==> src/rtl/lab5_pkg.sv <==
// Shared constants, state types and small helpers for the lab5 shape-guessing game.
package lab5_pkg;

  localparam int unsigned SHAPE_W    = 3;
  localparam int unsigned PATTERN_W  = 12;
  localparam int unsigned COUNT_W    = 4;
  localparam int unsigned MAX_ROUNDS = 8;
  localparam int unsigned GAME_COST  = 4;
  localparam int unsigned MAX_GAMES  = 7;

  localparam logic [2:0] SHAPE_T = 3'b001;
  localparam logic [2:0] SHAPE_C = 3'b010;
  localparam logic [2:0] SHAPE_O = 3'b011;
  localparam logic [2:0] SHAPE_D = 3'b100;
  localparam logic [2:0] SHAPE_I = 3'b101;
  localparam logic [2:0] SHAPE_Z = 3'b110;

  localparam logic [1:0] COIN_NONE     = 2'b00;
  localparam logic [1:0] COIN_CIRCLE   = 2'b01;
  localparam logic [1:0] COIN_TRIANGLE = 2'b10;
  localparam logic [1:0] COIN_PENTAGON = 2'b11;

  typedef enum logic [1:0] {IDLE, LOAD, GUESS, DONE} gameState_t;
  typedef enum logic [1:0] {C0, C1, C2, C3} creditState_t;

  // Credits granted by one coin of the given type.
  function automatic logic [3:0] coinCredits(input logic [1:0] coin);
    case (coin)
      COIN_CIRCLE:   return 4'd1;
      COIN_TRIANGLE: return 4'd3;
      COIN_PENTAGON: return 4'd5;
      default:       return 4'd0;
    endcase
  endfunction

  // True for the six legal shape codes.
  function automatic logic isValidShape(input logic [SHAPE_W-1:0] s);
    case (s)
      SHAPE_T, SHAPE_C, SHAPE_O, SHAPE_D, SHAPE_I, SHAPE_Z: return 1'b1;
      default: return 1'b0;
    endcase
  endfunction

  // True once every slot of a pattern holds a legal shape.
  function automatic logic patternComplete(input logic [PATTERN_W-1:0] p);
    logic ok;
    ok = 1'b1;
    for (int i = 0; i < 4; i++) begin
      if (!isValidShape(p[SHAPE_W*i +: SHAPE_W])) ok = 1'b0;
    end
    return ok;
  endfunction

endpackage

==> src/rtl/lab5_coin.sv <==
// Coin acceptor: accumulates credit and reports whole games bought per coin.
module myCoinFSM
  import lab5_pkg::*;
(
  input  logic       clock,
  input  logic       reset,
  input  logic [1:0] CoinValue,
  input  logic       CoinInserted,
  output logic       drop,
  output logic [1:0] gamesAdded
);

  creditState_t state;
  creditState_t stateNext;
  logic         coinPrev;
  logic         dropNext;
  logic [1:0]   gamesNext;
  logic [3:0]   sum;

  // Credit register, coin edge detector and registered game pulse.
  always_ff @(posedge clock or posedge reset) begin
    if (reset) begin
      state      <= C0;
      coinPrev   <= 1'b0;
      drop       <= 1'b0;
      gamesAdded <= 2'd0;
    end else begin
      state      <= stateNext;
      coinPrev   <= CoinInserted;
      drop       <= dropNext;
      gamesAdded <= gamesNext;
    end
  end

  // On a fresh coin, convert credit into games four credits at a time.
  always_comb begin
    stateNext = state;
    dropNext  = 1'b0;
    gamesNext = 2'd0;
    sum       = 4'd0;
    if (CoinInserted && !coinPrev && CoinValue != COIN_NONE) begin
      sum = 4'(state) + coinCredits(CoinValue);
      if (sum >= 4'(2 * GAME_COST))
        gamesNext = 2'd2;
      else if (sum >= 4'(GAME_COST))
        gamesNext = 2'd1;
      stateNext = creditState_t'(2'(sum - 4'(GAME_COST) * 4'(gamesNext)));
      dropNext  = (gamesNext != 2'd0);
    end
  end

endmodule

==> src/rtl/lab5.sv <==
// Top of the coin-operated shape-guessing game: game FSM, pattern store, grading.
// Optional feature macro LAB5_DEBUG_EN: debug input also reveals the master pattern.
module lab5
  import lab5_pkg::*;
(
  input  logic                 clock,
  input  logic                 reset,
  input  logic [1:0]           CoinValue,
  input  logic                 CoinInserted,
  input  logic                 StartGame,
  input  logic [PATTERN_W-1:0] Guess,
  input  logic                 GradeIt,
  input  logic [SHAPE_W-1:0]   LoadShape,
  input  logic [1:0]           ShapeLocation,
  input  logic                 LoadShapeNow,
  input  logic                 debug,
  output logic [COUNT_W-1:0]   Znarly,
  output logic [COUNT_W-1:0]   Zood,
  output logic [COUNT_W-1:0]   RoundNumber,
  output logic [COUNT_W-1:0]   NumGames,
  output logic                 GameWon,
  output logic                 loadNumGames,
  output logic                 loadGuess,
  output logic                 loadZnarlyZood,
  output logic                 clearGame,
  output logic                 displayMasterPattern,
  output logic [PATTERN_W-1:0] masterPatternOut
);

  logic                 coinDrop;
  logic [1:0]           coinGames;
  gameState_t           gameState;
  gameState_t           gameStateNext;
  logic                 startPrev;
  logic                 gradePrev;
  logic [PATTERN_W-1:0] masterPattern;
  logic [PATTERN_W-1:0] masterPatternNext;
  logic [COUNT_W-1:0]   znarlyNext;
  logic [COUNT_W-1:0]   zoodNext;
  logic [COUNT_W-1:0]   roundNext;
  logic [COUNT_W-1:0]   numGamesNext;
  logic                 gameWonNext;
  logic                 loadNumGamesNext;
  logic                 loadGuessNext;
  logic                 loadZnarlyZoodNext;
  logic                 clearGameNext;
  logic                 displayNext;
  logic [PATTERN_W-1:0] patternOutNext;
  logic                 startRise;
  logic                 gradeRise;
  logic                 startOk;
  logic                 showPattern;
  logic [4:0]           numSum;
  logic [COUNT_W-1:0]   gradeZnarly;
  logic [COUNT_W-1:0]   gradeZood;
  logic [COUNT_W-1:0]   gradeTotal;
  logic [COUNT_W-1:0]   cntMaster;
  logic [COUNT_W-1:0]   cntGuess;

  myCoinFSM mydesign (
    .clock        (clock),
    .reset        (reset),
    .CoinValue    (CoinValue),
    .CoinInserted (CoinInserted),
    .drop         (coinDrop),
    .gamesAdded   (coinGames)
  );

  assign startRise = StartGame && !startPrev;
  assign gradeRise = GradeIt && !gradePrev;

`ifdef LAB5_DEBUG_EN
  assign showPattern = displayNext || debug;
`else
  logic unusedDebug;
  assign unusedDebug = debug;
  assign showPattern = displayNext;
`endif

  // Grade the current guess: exact matches, then shape-count overlap minus exact matches.
  always_comb begin
    gradeZnarly = '0;
    gradeTotal  = '0;
    cntMaster   = '0;
    cntGuess    = '0;
    for (int i = 0; i < 4; i++) begin
      if (isValidShape(Guess[SHAPE_W*i +: SHAPE_W]) &&
          Guess[SHAPE_W*i +: SHAPE_W] == masterPattern[SHAPE_W*i +: SHAPE_W])
        gradeZnarly = gradeZnarly + 4'd1;
    end
    for (int code = 1; code <= 6; code++) begin
      cntMaster = '0;
      cntGuess  = '0;
      for (int i = 0; i < 4; i++) begin
        if (masterPattern[SHAPE_W*i +: SHAPE_W] == SHAPE_W'(code)) cntMaster = cntMaster + 4'd1;
        if (Guess[SHAPE_W*i +: SHAPE_W] == SHAPE_W'(code))         cntGuess  = cntGuess + 4'd1;
      end
      gradeTotal = gradeTotal + ((cntMaster < cntGuess) ? cntMaster : cntGuess);
    end
    gradeZood = gradeTotal - gradeZnarly;
  end

  // All game registers, including registered strobes and display values.
  always_ff @(posedge clock or posedge reset) begin
    if (reset) begin
      gameState            <= IDLE;
      startPrev            <= 1'b0;
      gradePrev            <= 1'b0;
      masterPattern        <= '0;
      Znarly               <= '0;
      Zood                 <= '0;
      RoundNumber          <= '0;
      NumGames             <= '0;
      GameWon              <= 1'b0;
      loadNumGames         <= 1'b0;
      loadGuess            <= 1'b0;
      loadZnarlyZood       <= 1'b0;
      clearGame            <= 1'b0;
      displayMasterPattern <= 1'b0;
      masterPatternOut     <= '0;
    end else begin
      gameState            <= gameStateNext;
      startPrev            <= StartGame;
      gradePrev            <= GradeIt;
      masterPattern        <= masterPatternNext;
      Znarly               <= znarlyNext;
      Zood                 <= zoodNext;
      RoundNumber          <= roundNext;
      NumGames             <= numGamesNext;
      GameWon              <= gameWonNext;
      loadNumGames         <= loadNumGamesNext;
      loadGuess            <= loadGuessNext;
      loadZnarlyZood       <= loadZnarlyZoodNext;
      clearGame            <= clearGameNext;
      displayMasterPattern <= displayNext;
      masterPatternOut     <= patternOutNext;
    end
  end

  // Next-state and next-output logic for the game FSM and game counter.
  always_comb begin
    gameStateNext      = gameState;
    masterPatternNext  = masterPattern;
    znarlyNext         = Znarly;
    zoodNext           = Zood;
    roundNext          = RoundNumber;
    gameWonNext        = GameWon;
    loadGuessNext      = 1'b0;
    loadZnarlyZoodNext = 1'b0;
    clearGameNext      = 1'b0;

    startOk = startRise && (gameState == IDLE || gameState == DONE) && (NumGames != '0);

    // Paid games arrive one cycle after the coin pulse; a start consumes one.
    numSum = 5'(NumGames) + (coinDrop ? 5'(coinGames) : 5'd0) - (startOk ? 5'd1 : 5'd0);
    numGamesNext     = (numSum > 5'(MAX_GAMES)) ? 4'(MAX_GAMES) : numSum[3:0];
    loadNumGamesNext = coinDrop || startOk;

    case (gameState)
      IDLE, DONE: begin
        if (startOk) begin
          gameStateNext     = LOAD;
          masterPatternNext = '0;
          znarlyNext        = '0;
          zoodNext          = '0;
          roundNext         = '0;
          gameWonNext       = 1'b0;
          clearGameNext     = 1'b1;
        end
      end
      LOAD: begin
        if (LoadShapeNow && isValidShape(LoadShape)) begin
          for (int i = 0; i < 4; i++) begin
            if (ShapeLocation == 2'(i)) masterPatternNext[SHAPE_W*i +: SHAPE_W] = LoadShape;
          end
        end
        if (patternComplete(masterPatternNext)) gameStateNext = GUESS;
      end
      GUESS: begin
        if (gradeRise) begin
          znarlyNext         = gradeZnarly;
          zoodNext           = gradeZood;
          roundNext          = RoundNumber + 4'd1;
          loadGuessNext      = 1'b1;
          loadZnarlyZoodNext = 1'b1;
          if (gradeZnarly == 4'd4) begin
            gameWonNext   = 1'b1;
            gameStateNext = DONE;
          end else if (roundNext == 4'(MAX_ROUNDS)) begin
            gameStateNext = DONE;
          end
        end
      end
      default: gameStateNext = IDLE;
    endcase

    displayNext    = (gameStateNext == DONE);
    patternOutNext = showPattern ? masterPatternNext : '0;
  end

endmodule

==> config.mk <==
export PLATFORM = asap7
export DESIGN_NAME = lab5
export DESIGN_NICKNAME = d
export VERILOG_FILES = /design/src/rtl/lab5_pkg.sv /design/src/rtl/lab5_coin.sv /design/src/rtl/lab5.sv
export SDC_FILE = /design/constraint.sdc
export NUM_CORES = 1
export LEC_CHECK = 0
export ABC_AREA = 1
export BUFFER_PORTS_ARGS = -buffer_cell BUFx2_ASAP7_75t_R
export CAP_MARGIN = 15
export CORE_AREA = 0.8 0.8 12.3 12.5
export CORNER = BC
export CTS_BUF_LIST = BUFx4_ASAP7_75t_R
export CTS_CLUSTER_DIAMETER = 15
export DETAILED_ROUTE_END_ITERATION = 8
export DIE_AREA = 0 0 13.1 13.3
export PLACE_DENSITY = 0.82
export SETUP_SLACK_MARGIN = 15.0
export SYNTH_ARGS = -nofsm -noshare
export SYNTH_HDL_FRONTEND = slang
export SYNTH_HIERARCHICAL = 1
export SYNTH_MINIMUM_KEEP_SIZE = 0
export SYNTH_SLANG_ARGS = --single-unit
==> constraint.sdc <==
# times in ps, capacitances in fF
create_clock -name clock -period 695 [get_ports clock]
set_clock_uncertainty 10 [all_clocks]
set_input_delay 104.25 -clock clock [delete_from_list [all_inputs] [get_ports clock]]
set_output_delay 104.25 -clock clock [all_outputs]
set_load 2 [all_outputs]
==> results.txt, run 1 <==
----------------------------------------------------
[Routing]
  Total routed wire length on the M2 layer ... 454 um
  Starting DRC count in detailed routing ... 116
  Number of iterations in the first detailed-routing pass ... 3
  Via count of the routed design ... 5369
  Post-detailed-route count of antenna-violating nets ... 0
  Length of routed M4 wiring ... 101 um
  Ratio of routed vias to standard cells ... 6.524
  Per-cell routed wire length ... 1.654 um
  Drt total wl ... 1.361 mm
  Detailed-routed wire length on M3 ... 766 um
  Number of remaining DRC errors ... 0

[GRT]
  Total Routing Usage GR ... 9.947%
  Pin count of the biggest net entering global routing ... 48
  Number of global-route vias before repair ... 5198
  Wire length of the first global-routing pass ... 2.261 mm
  Grt total ovfl ... 0

[Final layout]
  Top library cells by usage in the layout, fill and taps aside ... INVx1 (146), NOR2x1 (56), BUFx2 (56)
  Share of final-layout standard cells stronger than drive strength 1 ... 20.22%
  Layout overhead on the synthesized area ... 9.317%
  Layout net count ... 783
  Area of all sequential standard cells ... 20.09 um2
  Area of the multi-input gates ... 47.34 um2
  Antenna cell count ... 0
  Number of inserted filler cells in the final layout ... 678
  Share of the core filled with cells in the final layout ... 63.45%
  Most frequent standard cell in the layout excluding fill and tap cells ... INVx1

[Clock tree]
  Post-CTS setup-driven buffer insertion count ... 0
  Deepest clock path buffer count ... 2
  Register clock-pin slew on the reported worst setup and hold paths ... 22 ps
  Worst-Skew Late Latency ... 44 ps
  Quantity of hold-fixing buffers added after cts ... 0
  TritonCTS clock tree ... done
  Clock root buffer ... BUFx4
  Number of buffers added by the clock tree synthesis step ... 5
  Level count of the clock H-tree ... 2
  Number of cells upsized or downsized after cts ... 0
  Clock Sinks ... 53

[STA]
  Post-route clock period utilization ... 83.70%
  Worst slew pin tran ... 214.0 ps
  Minimum clock period ... 581.7 ps
  Setup total negative slack ... 0 ps
  Final max-slew violation count ... 0
  Worst slew slack as a fraction of its limit ... 33.14%
  Fin. Hold Viols ... 0
  Max Clock Freq ... 1719 MHz
  Setup violations, final ... 0
  Unrepaired setup endpoints after global routing ... false

[Setup path]
  Number of cells on the worst reg-to-reg path ... 25
  Element type at the critical path start ... flip-flop
  Crit end category ... flip-flop
  Critical path fanouts, max ... 7
  Arrival time reported for the critical path endpoint ... 602 ps
  Worst Path Class, Setup ... flip-flop to flip-flop
  Worst EP required ... 715 ps

[Synth]
  Compound-gate portion of the synthesized area ... 19.79%
  Netlist cell types ... 40
  Synthesis Warnings ... 33
  Dominant combinational cell family by area after synthesis ... simple AND/OR/NAND/NOR gates
  Mapped Cells ... 649
  Simple-gate share of the synthesized area ... 28.41%
  Portion of the post-synthesis area used by sequential elements ... 26.04%
  Adder and majority cell fraction of the synthesized area ... 5.897%
  Syn Std Cell Area ... 77.14 um2
  Fraction of registers with async set or reset after synthesis ... 100.0%
  Number of synthesized register bits ... 53
  Mapped Avg Cell Area ... 0.1189 um2
  Commonest register cell after synthesis ... DFFASRHQNx1
  Share of the synthesized netlist area taken by xor and xnor gates ... 7.277%

[Status]
  Outcome ... finished, final reports clean

[Flow run]
  Number of max-cap violations ... 0

[Hold path]
  Cell depth of the worst min-delay path ... 1
  Hold/Removal Path Class ... flip-flop to flip-flop

[Floorplanning]
  Effective utilization at floorplan ... 58.04%
  Area enclosed by the die boundary ... 174.2 um2
  Core area ... 132.9 um2
  Number of I/O pins ... 60
  Placement Rows ... 43
  Horiz. Die Dim ... 13.10 um
  Die height ... 13.30 um

[Place]
  Port Buffer Count ... 56
  Placer congestion estimate ... 0.5591
  HPWL after detailed placement ... 1.175 mm

[Pwr]
  Worst IR Drop VDD ... 0.003308 V
  Power per unit of standard cell area ... 9792 nW/um2
  Leakage component of the power ... 44.59 nW
  Overall Power ... 0.8258 mW

----------------------------------------------------
[cells in the mapped netlist (all sizes together), types with 3 or more instances]
cell type	count	area share, %
AND4	3	0.42
OA22	3	0.57
AO32	15	2.3
OAI21	40	6.0
AOI22	6	1.1
OA21	4	0.53
NAND2	55	6.3
AO22	3	0.51
XNOR2	10	2.1
AOI21	28	4.2
NOR2	59	6.9
FA	21	5.6
NAND3	6	1.2
OAI22	3	0.57
DFFASRHQN	53	26
AND2	12	1.4
BUF	29	3.3
AO21	33	3.8
INV	156	9.1
NOR3	19	5.3
XOR2	25	5.2
AND3	55	6.2
[final timing paths]
check | startpoint | end | slack, ps
setup / recovery | masterPattern[4] | Zood[3] | 113
min in group asynchronous | reset | mydesign/state[1] | 54
hold reg to reg | Zood[1] | Zood[1] | 29
setup reg to reg | masterPattern[4] | Zood[3] | 113
max in group asynchronous | reset | masterPatternOut[9] | 564
hold / removal | Zood[1] | Zood[1] | 29
[worst max-delay path: stages, from the launching register on]
cell	delay, ps
DFFASRHQNx1	68
INVx1	30
AND3x1	27
FAx1	64
NOR2x1	20
NAND2x1	18
INVx1	10
AND2x2	16
INVx1	8
AO21x1	18
NAND2x1	7
INVx1	12
NOR2x1	9
AO21x1	20
FAx1	28
INVx1	14
FAx1	41
INVx1	13
FAx1	37
INVx1	15
FAx1	19
INVx1	10
AND2x2	17
INVx1	10
NOR3x1	11
OAI22x1	11
[layout make-up]
cell class / count / area share [%]
multi-input cells: 408 / 56.14
clock inverters: 2 / 0.1902
tie cells: 55 / 2.853
clock buffers: 6 / 0.7261
inverters: 156 / 8.351
well taps: 86 / 2.974
flip-flops and latches: 53 / 23.82
repair buffers: 57 / 4.945
[metrics by stage]
step	hold WS, ps	worst slack, ps	instance area (um2)	std cells
3_3_place_gp	27.81	89.62	83.56	815
6_report	28.54	113.3	84.33	823
5_1_grt	30.39	89.52	84.33	823
2_1_floorplan	26.36	134.5	79.42	701
3_5_place_dp	29.04	84.14	83.56	815
4_1_cts	29.05	117.3	84.33	823
[report_power, final]
| part | leakage [nW] | internal (mW) | switching [mW] |
|---|---|---|---|
| sequential | 5.67 | 0.135 | 0.0364 |
| combinational | 38.3 | 0.236 | 0.359 |
| clock | 0.571 | 0.0225 | 0.0370 |
[state kept, by name, summed over array words and instances (netlist names)]
name	cells
masterPattern	12
RoundNumber	4
clearGame	1
gradePrev	1
gameState	2
Znarly	3
Zood	4
masterPatternOut	12
mydesign/coinPrev	1
mydesign/state	2
loadZnarlyZood	1
NumGames	3
startPrev	1
mydesign/gamesAdded	2
displayMasterPattern	1
mydesign/drop	1
GameWon	1
loadNumGames	1
[cells by family (layout without fill, tap and decap cells)]
kind of cell	after synthesis	count (layout)
other	3	55
xor gates and xnor gates	35	35
and+or+nand+nor	214	214
DFF	53	53
AOI/OAI and AO/OA	136	136
adders and majority gates	23	23
buffers and inverters	185	221
[per-layer routing]
metal  share of wire [%]  track usage, %  up-vias
M2                    33           20.21     2941
M4                   7.4           2.137       61
M1                     -               -     2104
M3                    56           23.30      263
M5                   2.7           2.241        0
M6                     0               0        0
M7                     0               0        -
Power figures use the tool's default switching activity.
==> run 2, diff against run 1 <==
- ABC_AREA: 1 -> 0
- CORE_AREA: 0.8 0.8 12.3 12.5 -> 0.8 0.8 11.9 12.1
- DIE_AREA: 0 0 13.1 13.3 -> 0 0 12.7 12.9
- PLACE_DENSITY: 0.82 -> 0.8
- clock period: 695 -> 520 ps (I/O delays scaled with it)
==> run 2 against run 1 <==
Critical endpoint unchanged. Clock-buffer cell count unchanged. Wire length down 4.4%. Flip-flop and latch count unchanged. Register-to-register slack worse by 89 ps. Hold slack worse by 6.7 ps.
==> results.txt, run 2 <==
----------------------------------------------------
[Status]
  Outcome ... finished, final reports clean

[STA]
  Crit path setup slack, layout ... 24.56 ps (-88.70 ps)
  Unrepaired setup endpoints after global routing ... true
  Worst slew slack as a fraction of its limit ... 67.24% (+34 points)
  Final max-slew violation count ... 0 (unchanged)
  Max Clock Freq ... 2018 MHz (+17%)
  Worst slew pin tran ... 104.8 ps (-109.1 ps)
  Fin. Hold Viols ... 0 (unchanged)
  Post-route clock period utilization ... 95.28% (+12 points)
  Setup violations, final ... 0 (unchanged)
  Minimum clock period ... 495.4 ps (-86.30 ps)

[Setup path]
  Element type at the critical path start ... flip-flop
  Buffers plus inverters on the worst setup path ... 5 (-4)
  Worst-path cell with the longest stage delay ... DFFASRHQNx1
  Arrival time reported for the critical path endpoint ... 527 ps (-76 ps)
  Cell type group with the largest total delay on the critical path ... adder cells
  Endpoint of the worst setup timing path ... Zood[3]
  Number of cells on the worst reg-to-reg path ... 18 (-28%)
  First element of the critical path ... masterPattern[4]
  Cell depth of the worst setup path ... 18 (-28%)
  Critical R2R Capture ... Zood[3]
  CP most frequent cell ... FAx1
  Reg-to-reg setup timing slack ... 25 ps (-89 ps)
  Cell breakdown of the critical path ... INVx1 -> BUFx3 -> AND3x1 -> FAx1 -> OR3x1 -> OR4x1 -> OA211x2 -> FAx1 -> INVx1 -> FAx1 -> INVx1 -> FAx1 -> INVx1 -> FAx1 -> MAJx2 -> NAND3x1 -> AOI211x1 -> AO221x2
  Worst EP required ... 551 ps (-164 ps)
  Stage delay of the slowest cell on the critical path ... 54 ps (-14 ps)
  Reg-to-reg startpoint ... masterPattern[4]
  Crit end category ... flip-flop
  Worst Path Class, Setup ... flip-flop to flip-flop
  Critical path fanouts, max ... 5 (-2)

[Synth]
  Synth top area cells ... DFFASRHQNx1 (30%), INVx1 (6.6%), FAx1 (6.5%), AND3x1 (6.2%), AO21x1 (4.2%)
  Mapped Avg Cell Area ... 0.1232 um2 (+3.7%)
  Commonest register cell after synthesis ... DFFASRHQNx1
  Synthesis Warnings ... 33 (unchanged)
  Most numerous cell in the Yosys netlist ... INVx1
  Fraction of registers with async set or reset after synthesis ... 100.0% (unchanged)
  Largest area contributor in the synthesized netlist ... DFFASRHQNx1
  Portion of synthesized cell area occupied by the leading cell type ... 30.47% (+4.4 points)
  Netlist cell types ... 52 (+30%)
  Portion of the post-synthesis area used by sequential elements ... 30.47% (+4.4 points)
  Number of synthesized register bits ... 53 (unchanged)
  Syn Std Cell Area ... 65.93 um2 (-15%)
  Commonest cells in the netlist ... INVx1 (99), DFFASRHQNx1 (53), AND3x1 (47), AO21x1 (32), AND2x2 (31)
  Mapped Cells ... 535 (-18%)

[Place]
  HPWL after detailed placement ... 1.103 mm (-6.1%)
  Port Buffer Count ... 56 (unchanged)
  Placed Instances ... 744 (-8.7%)
  Placer congestion estimate ... 0.5994 (+7.2%)
  DP Worst Slack ... -15.92 ps (-100.1 ps)

[Clock tree]
  Register clock-pin slew on the reported worst setup and hold paths ... 22 ps (about the same)
  Deepest clock path buffer count ... 2 (unchanged)
  TritonCTS clock tree ... done
  Clock Sinks ... 53 (unchanged)
  Level count of the clock H-tree ... 2 (unchanged)
  Quantity of hold-fixing buffers added after cts ... 0 (unchanged)
  Worst-Skew Late Latency ... 45 ps (about the same)
  Clock root buffer ... BUFx4
  Number of buffers added by the clock tree synthesis step ... 5 (unchanged)

[Floorplanning]
  Area enclosed by the die boundary ... 163.8 um2 (-6.0%)
  Effective utilization at floorplan ... 53.80% (-4.2 points)
  Core area ... 122.5 um2 (-7.8%)
  Placement Rows ... 41 (-4.7%)
  Die height ... 12.90 um (-3.0%)
  Horiz. Die Dim ... 12.70 um (-3.1%)
  Number of I/O pins ... 60 (unchanged)

[GRT]
  Grt total ovfl ... 0 (unchanged)
  Wire length of the first global-routing pass ... 2.162 mm (-4.4%)
  Pin count of the biggest net entering global routing ... 48 (unchanged)
  Number of global-route vias before repair ... 4854 (-6.6%)
  Total Routing Usage GR ... 9.770% (-0.18 points)

[Final layout]
  Biggest regs ... masterPatternOut (12), masterPattern (12)
  Final Instance Count excl. Fillers ... 765 (-7.0%)
  Layout net count ... 729 (-6.9%)
  Top library cells by usage in the layout, fill and taps aside ... INVx1 (99), BUFx3 (61), BUFx2 (56)
  Share of final-layout standard cells stronger than drive strength 1 ... 36.60% (+16 points)
  Most frequent standard cell in the layout excluding fill and tap cells ... INVx1
  Layout overhead on the synthesized area ... 18.51%
  Antenna cell count ... 0 (unchanged)
  Number of inserted filler cells in the final layout ... 664 (-2.1%)
  Share of the core filled with cells in the final layout ... 63.76% (+0.31 points)

[Routing]
  Number of iterations in the first detailed-routing pass ... 6 (+3)
  Number of remaining DRC errors ... 0 (unchanged)
  Ratio of routed vias to standard cells ... 6.684 (+2.5%)
  Post-detailed-route count of antenna-violating nets ... 0 (unchanged)
  Via count of the routed design ... 5113 (-4.8%)
  Per-cell routed wire length ... 1.701 um (+2.8%)
  Drt total wl ... 1.301 mm (-4.4%)
  Starting DRC count in detailed routing ... 78 (-33%)

[Pwr]
  Leakage component of the power ... 48.10 nW (+7.9%)
  Worst IR Drop VDD ... 0.004537 V (+37%)
  Power per unit of standard cell area ... 11360 nW/um2 (+16%)

[Flow run]
  Number of max-cap violations ... 0 (unchanged)

[Hold path]
  Hold/Removal Path Class ... input port to flip-flop

----------------------------------------------------
## run 2: timing repair
action / CTS / global route
pin swaps: 1 / 5
setup buffers: 3 / 10
hold endpoints to repair: 0 / 0
resized for setup: 0 / 0
setup endpoints to repair: 1 / 2
## run 2: final cells by class
type,instances,area (um2),area share (%)
multi-input combinational,339,37.94,48.55
tap,82,2.391,3.060
timing repair buffer,117,9.419,12.05
clock buffer,6,0.6124,0.7837
tie,55,2.406,3.079
sequential,53,20.09,25.71
inverter,111,5.103,6.531
clock inverter,2,0.1750,0.2239
## run 2: how the worst min path moves through the flow
stage                       from                 to  slack (ps)  cells past startpoint
6_report               StartGame          startPrev          22                      1
5_1_grt                StartGame          startPrev          20                      1
4_1_cts                StartGame          startPrev          22                      1
3_5_place_dp   mydesign/state[1]  mydesign/state[1]          33                      1
3_3_place_gp   mydesign/state[1]  mydesign/state[1]          32                      1
2_1_floorplan  mydesign/state[1]  mydesign/state[1]          30                      1
## run 2: logic make-up (layout without fill, tap and decap cells)
group,Yosys count,count (layout),synth area share (%)
AOI/OAI and AO/OA,103,103,17.69
xor gates and xnor gates,20,20,4.909
adders and majority gates,25,25,7.298
buffers and inverters,140,236,11.79
DFF,53,53,30.47
other,3,55,0.1990
and+or+nand+nor,191,191,27.64
## run 2: worst register-to-register path: cells and delay by family, from the launching register on
| kind | cells | stage delay [ps] |
|---|---|---|
| AOI/OAI and AO/OA | 3 | 67 |
| DFF | 1 | 54 |
| adders and majority gates | 6 | 194 |
| buffers and inverters | 5 | 71 |
| and+or+nand+nor | 4 | 95 |
## run 2: where the power goes
part | switching (mW) | total, mW | internal, mW | leakage, nW
sequential | 0.0427 | 0.211 | 0.168 | 5.60
clock | 0.0498 | 0.0801 | 0.0303 | 0.587
combinational | 0.295 | 0.596 | 0.302 | 41.9
total | 0.387 | 0.887 | 0.500 | 48.1
## run 2: per-layer routing
layer	track usage, %	part of all wire [%]	vias to the layer above	wire, um
M1	-	-	1987	-
M2	20.84	33	2724	430
M3	22.08	54	351	701
M4	2.285	10	49	136
M5	2.086	2.5	2	32
M6	0	0	0	0
M7	0	0	-	0
## run 2: metrics by stage
| stage | power (mW) | TNS [ps] | instance area (um2) | hold WS [ps] |
|---|---|---|---|---|
| floorplan | 0.6979 | 0 | 68.21 | 29.95 |
| global placement | 0.7774 | -9.329 | 76.21 | 31.65 |
| detailed placement | 0.7888 | -24.52 | 76.21 | 33.46 |
| CTS | 0.8700 | 0 | 77.26 | 21.57 |
| global route | 0.9197 | 0 | 78.13 | 20.47 |
| finish | 0.8875 | 0 | 78.13 | 21.79 |
==> run 3, diff against run 2 <==
- CORE_AREA: 0.8 0.8 11.9 12.1 -> 0.8 0.8 11.4 11.6
- DIE_AREA: 0 0 12.7 12.9 -> 0 0 12.2 12.4
- PLACE_DENSITY: 0.8 -> 0.83
- clock period: 520 -> 480 ps (I/O delays scaled with it)
==> run 3 against run 2 <==
The run now ends with negative setup slack unresolved. Via count increased by 4.6%. Core utilization increased by 8.6 points. Clock-buffer cell count decreased by 1. Cell count increased by 2.1%. Non-clock buffer count increased by 20. Total power increased by 13%. Sequential share of layout area decreased by 0.79 points. Die area decreased by 7.7%. Register-to-register slack got worse by 41 ps. Flip-flop and latch count unchanged. Setup slack got worse by 41 ps. Critical endpoint unchanged.
==> results.txt, run 3 (synthesis gave the netlist of run 2 again) <==
----------------------------------------------------
[Pwr]
  Sw Pwr ... 0.4332 mW (+12%)
  Power per unit of standard cell area ... 12450 nW/um2 (+9.6%)
  Clk network pwr share ... 8.5% (-0.5 points)
  Leakage component of the power ... 51.62 nW (+7.3%)
  Part of the total power dissipated in combinational logic ... 68.9% (+1.7 points)
  Net Sw Frac ... 43.17% (-0.44 points)
  Overall Power ... 1.003 mW (+13%)
  Fraction of power consumed by sequential logic ... 22.6% (-1.2 points)
  Internal Power ... 0.5701 mW (+14%)
  Worst IR Drop VDD ... 0.005051 V (+11%)

[Routing]
  Post-detailed-route count of antenna-violating nets ... 0 (unchanged)
  Number of iterations in the first detailed-routing pass ... 4 (-2)
  Via count of the routed design ... 5346 (+4.6%)
  Per-cell routed wire length ... 1.713 um (+0.74%)
  Number of remaining DRC errors ... 0 (unchanged)
  Drt total wl ... 1.338 mm (+2.8%)
  Starting DRC count in detailed routing ... 159 (+100%)
  Ratio of routed vias to standard cells ... 6.845 (+2.4%)

[Setup path]
  Critical path fanouts, max ... 4 (-1)
  Worst-path cell with the longest stage delay ... DFFASRHQNx1
  Stage delay of the slowest cell on the critical path ... 58 ps (+3 ps)
  Worst EP required ... 503 ps (-49 ps)
  Arrival time reported for the critical path endpoint ... 519 ps (-8 ps)
  Element type at the critical path start ... flip-flop
  Cell breakdown of the critical path ... BUFx3 -> XNOR2x2 -> AO21x1 -> AND2x2 -> INVx2 -> FAx1 -> AO21x1 -> XNOR2x2 -> FAx1 -> INVx1 -> FAx1 -> INVx1 -> FAx1 -> INVx1 -> FAx1 -> MAJx2 -> NAND3x1 -> AOI211x1 -> AO221x2
  Crit end category ... flip-flop
  CP most frequent cell ... FAx1
  Worst Path Class, Setup ... flip-flop to flip-flop

[STA]
  Crit path setup slack, layout ... -16.12 ps (-40.68 ps)
  Final max-slew violation count ... 0 (unchanged)
  Max Clock Freq ... 2016 MHz (-0.14%)
  Worst slew pin tran ... 108.8 ps (+3.964 ps)
  Fin. Hold Viols ... 0 (unchanged)
  Minimum clock period ... 496.1 ps (+0.6761 ps)
  Worst slew slack as a fraction of its limit ... 66.00% (-1.2 points)
  Final hold slack ... 14.30 ps (-7.497 ps)
  Unrepaired setup endpoints after global routing ... true
  Setup total negative slack ... -27.21 ps (-27.21 ps)
  Setup violations, final ... 2 (+2)
  Post-route clock period utilization ... 103.4% (+8.1 points)

[Floorplanning]
  Die height ... 12.40 um (-3.9%)
  Horiz. Die Dim ... 12.20 um (-3.9%)
  Core area ... 111.5 um2 (-9.1%)
  Number of I/O pins ... 60 (unchanged)
  Effective utilization at floorplan ... 59.16% (+5.4 points)
  Area enclosed by the die boundary ... 151.3 um2 (-7.7%)
  Placement Rows ... 39 (-4.9%)

[Final layout]
  Area of the multi-input gates ... 38.19 um2 (+0.65%)
  Final Instance Count excl. Fillers ... 781 (+2.1%)
  Layout overhead on the synthesized area ... 22.25%
  Number of inserted filler cells in the final layout ... 563 (-15%)
  Share of the core filled with cells in the final layout ... 72.32% (+8.6 points)
  Top library cells by usage in the layout, fill and taps aside ... INVx1 (91), BUFx3 (75), BUFx2 (56)
  Post-route cell area ... 80.60 um2 (+3.2%)
  Antenna cell count ... 0 (unchanged)
  Share of final-layout standard cells stronger than drive strength 1 ... 39.97% (+3.4 points)
  Area of all sequential standard cells ... 20.09 um2 (unchanged)
  Most frequent standard cell in the layout excluding fill and tap cells ... INVx1
  Biggest regs ... masterPatternOut (12), masterPattern (12)
  Layout net count ... 749 (+2.7%)

[GRT]
  Pin count of the biggest net entering global routing ... 48 (unchanged)
  Number of global-route vias before repair ... 5116 (+5.4%)
  Total Routing Usage GR ... 11.02% (+1.3 points)
  Wire length of the first global-routing pass ... 2.223 mm (+2.8%)
  Grt total ovfl ... 0 (unchanged)

[Clock tree]
  Deepest clock path buffer count ... 2 (unchanged)
  Clock root buffer ... BUFx4
  Clock Sinks ... 53 (unchanged)
  Register clock-pin slew on the reported worst setup and hold paths ... 25 ps (+2 ps)
  Number of buffers added by the clock tree synthesis step ... 5 (unchanged)
  Level count of the clock H-tree ... 2 (unchanged)
  Worst-Skew Late Latency ... 45 ps (about the same)
  TritonCTS clock tree ... done

[Flow run]
  Number of max-cap violations ... 0 (unchanged)

[Place]
  HPWL after detailed placement ... 1.134 mm (+2.8%)
  Port Buffer Count ... 56 (unchanged)
  Placed Instances ... 762 (+2.4%)
  Placed Instance Area ... 78.70 um2 (+3.3%)
  Placer congestion estimate ... 0.6492 (+8.3%)
  DP Worst Slack ... -50.02 ps (-34.10 ps)

[Status]
  Outcome ... finished with violations
  Violations in the final reports ... negative setup slack

[Hold path]
  Hold/Removal Path Class ... input port to flip-flop

----------------------------------------------------
[run 3: timing repair]
| action | CTS | global route |
|---|---|---|
| setup buffers | 9 | 2 |
| hold endpoints to repair | 0 | 0 |
| pin swaps | 5 | 5 |
| gates resized for setup | 2 | 2 |
| hold buffers | 0 | 0 |
| setup endpoints to repair | 3 | 3 |
[run 3: layout make-up]
| class | instances | share of cell area (%) |
|---|---|---|
| Inverter | 111 | 6.639 |
| Tie cell | 55 | 2.985 |
| Sequential cell | 53 | 24.93 |
| Clock buffer | 5 | 0.6331 |
| Clock inverter | 3 | 0.3256 |
| Tap cell | 78 | 2.822 |
| Multi-Input combinational cell | 339 | 47.38 |
| Timing Repair Buffer | 137 | 14.29 |
[run 3: power by group through the flow]
stage          Clock, mW  Sequential (mW)  Combinational (mW)
3_5_place_dp           0            0.230               0.667
2_1_floorplan          0            0.226               0.530
5_1_grt           0.0917            0.230               0.718
3_3_place_gp           0            0.229               0.655
6_report          0.0855            0.226               0.691
4_1_cts           0.0864            0.226               0.687
[run 3: worst paths after layout]
| kind | cells past startpoint | start | endpoint | slack, ps |
|---|---|---|---|---|
| min reg2reg | 1 | mydesign/state[1] | mydesign/state[1] | 33 |
| max | 19 | masterPattern[8] | Zood[3] | -16 |
| max reg2reg | 19 | masterPattern[8] | Zood[3] | -16 |
| min | 1 | StartGame | startPrev | 14 |
| max in group asynchronous | 3 | reset | masterPattern[5] | 384 |
| min in group asynchronous | 2 | reset | mydesign/gamesAdded[0] | 19 |
[run 3: worst max-delay path, delay by kind of cell, from the launching register on]
| family | cells | cell delay [ps] |
|---|---|---|
| AOI/OAI and AO/OA | 4 | 71 |
| xor gates and xnor gates | 2 | 49 |
| adders and majority gates | 6 | 195 |
| buffers and inverters | 5 | 71 |
| DFF | 1 | 58 |
| and+or+nand+nor | 2 | 27 |
[run 3: per-layer routing]
metal	routed length [um]	vias to the layer above	GRT usage, %
M6	0	0	0
M4	140	54	2.685
M1	-	2027	-
M2	434	2890	22.80
M7	0	-	0
M3	726	375	25.56
M5	36	0	2.315
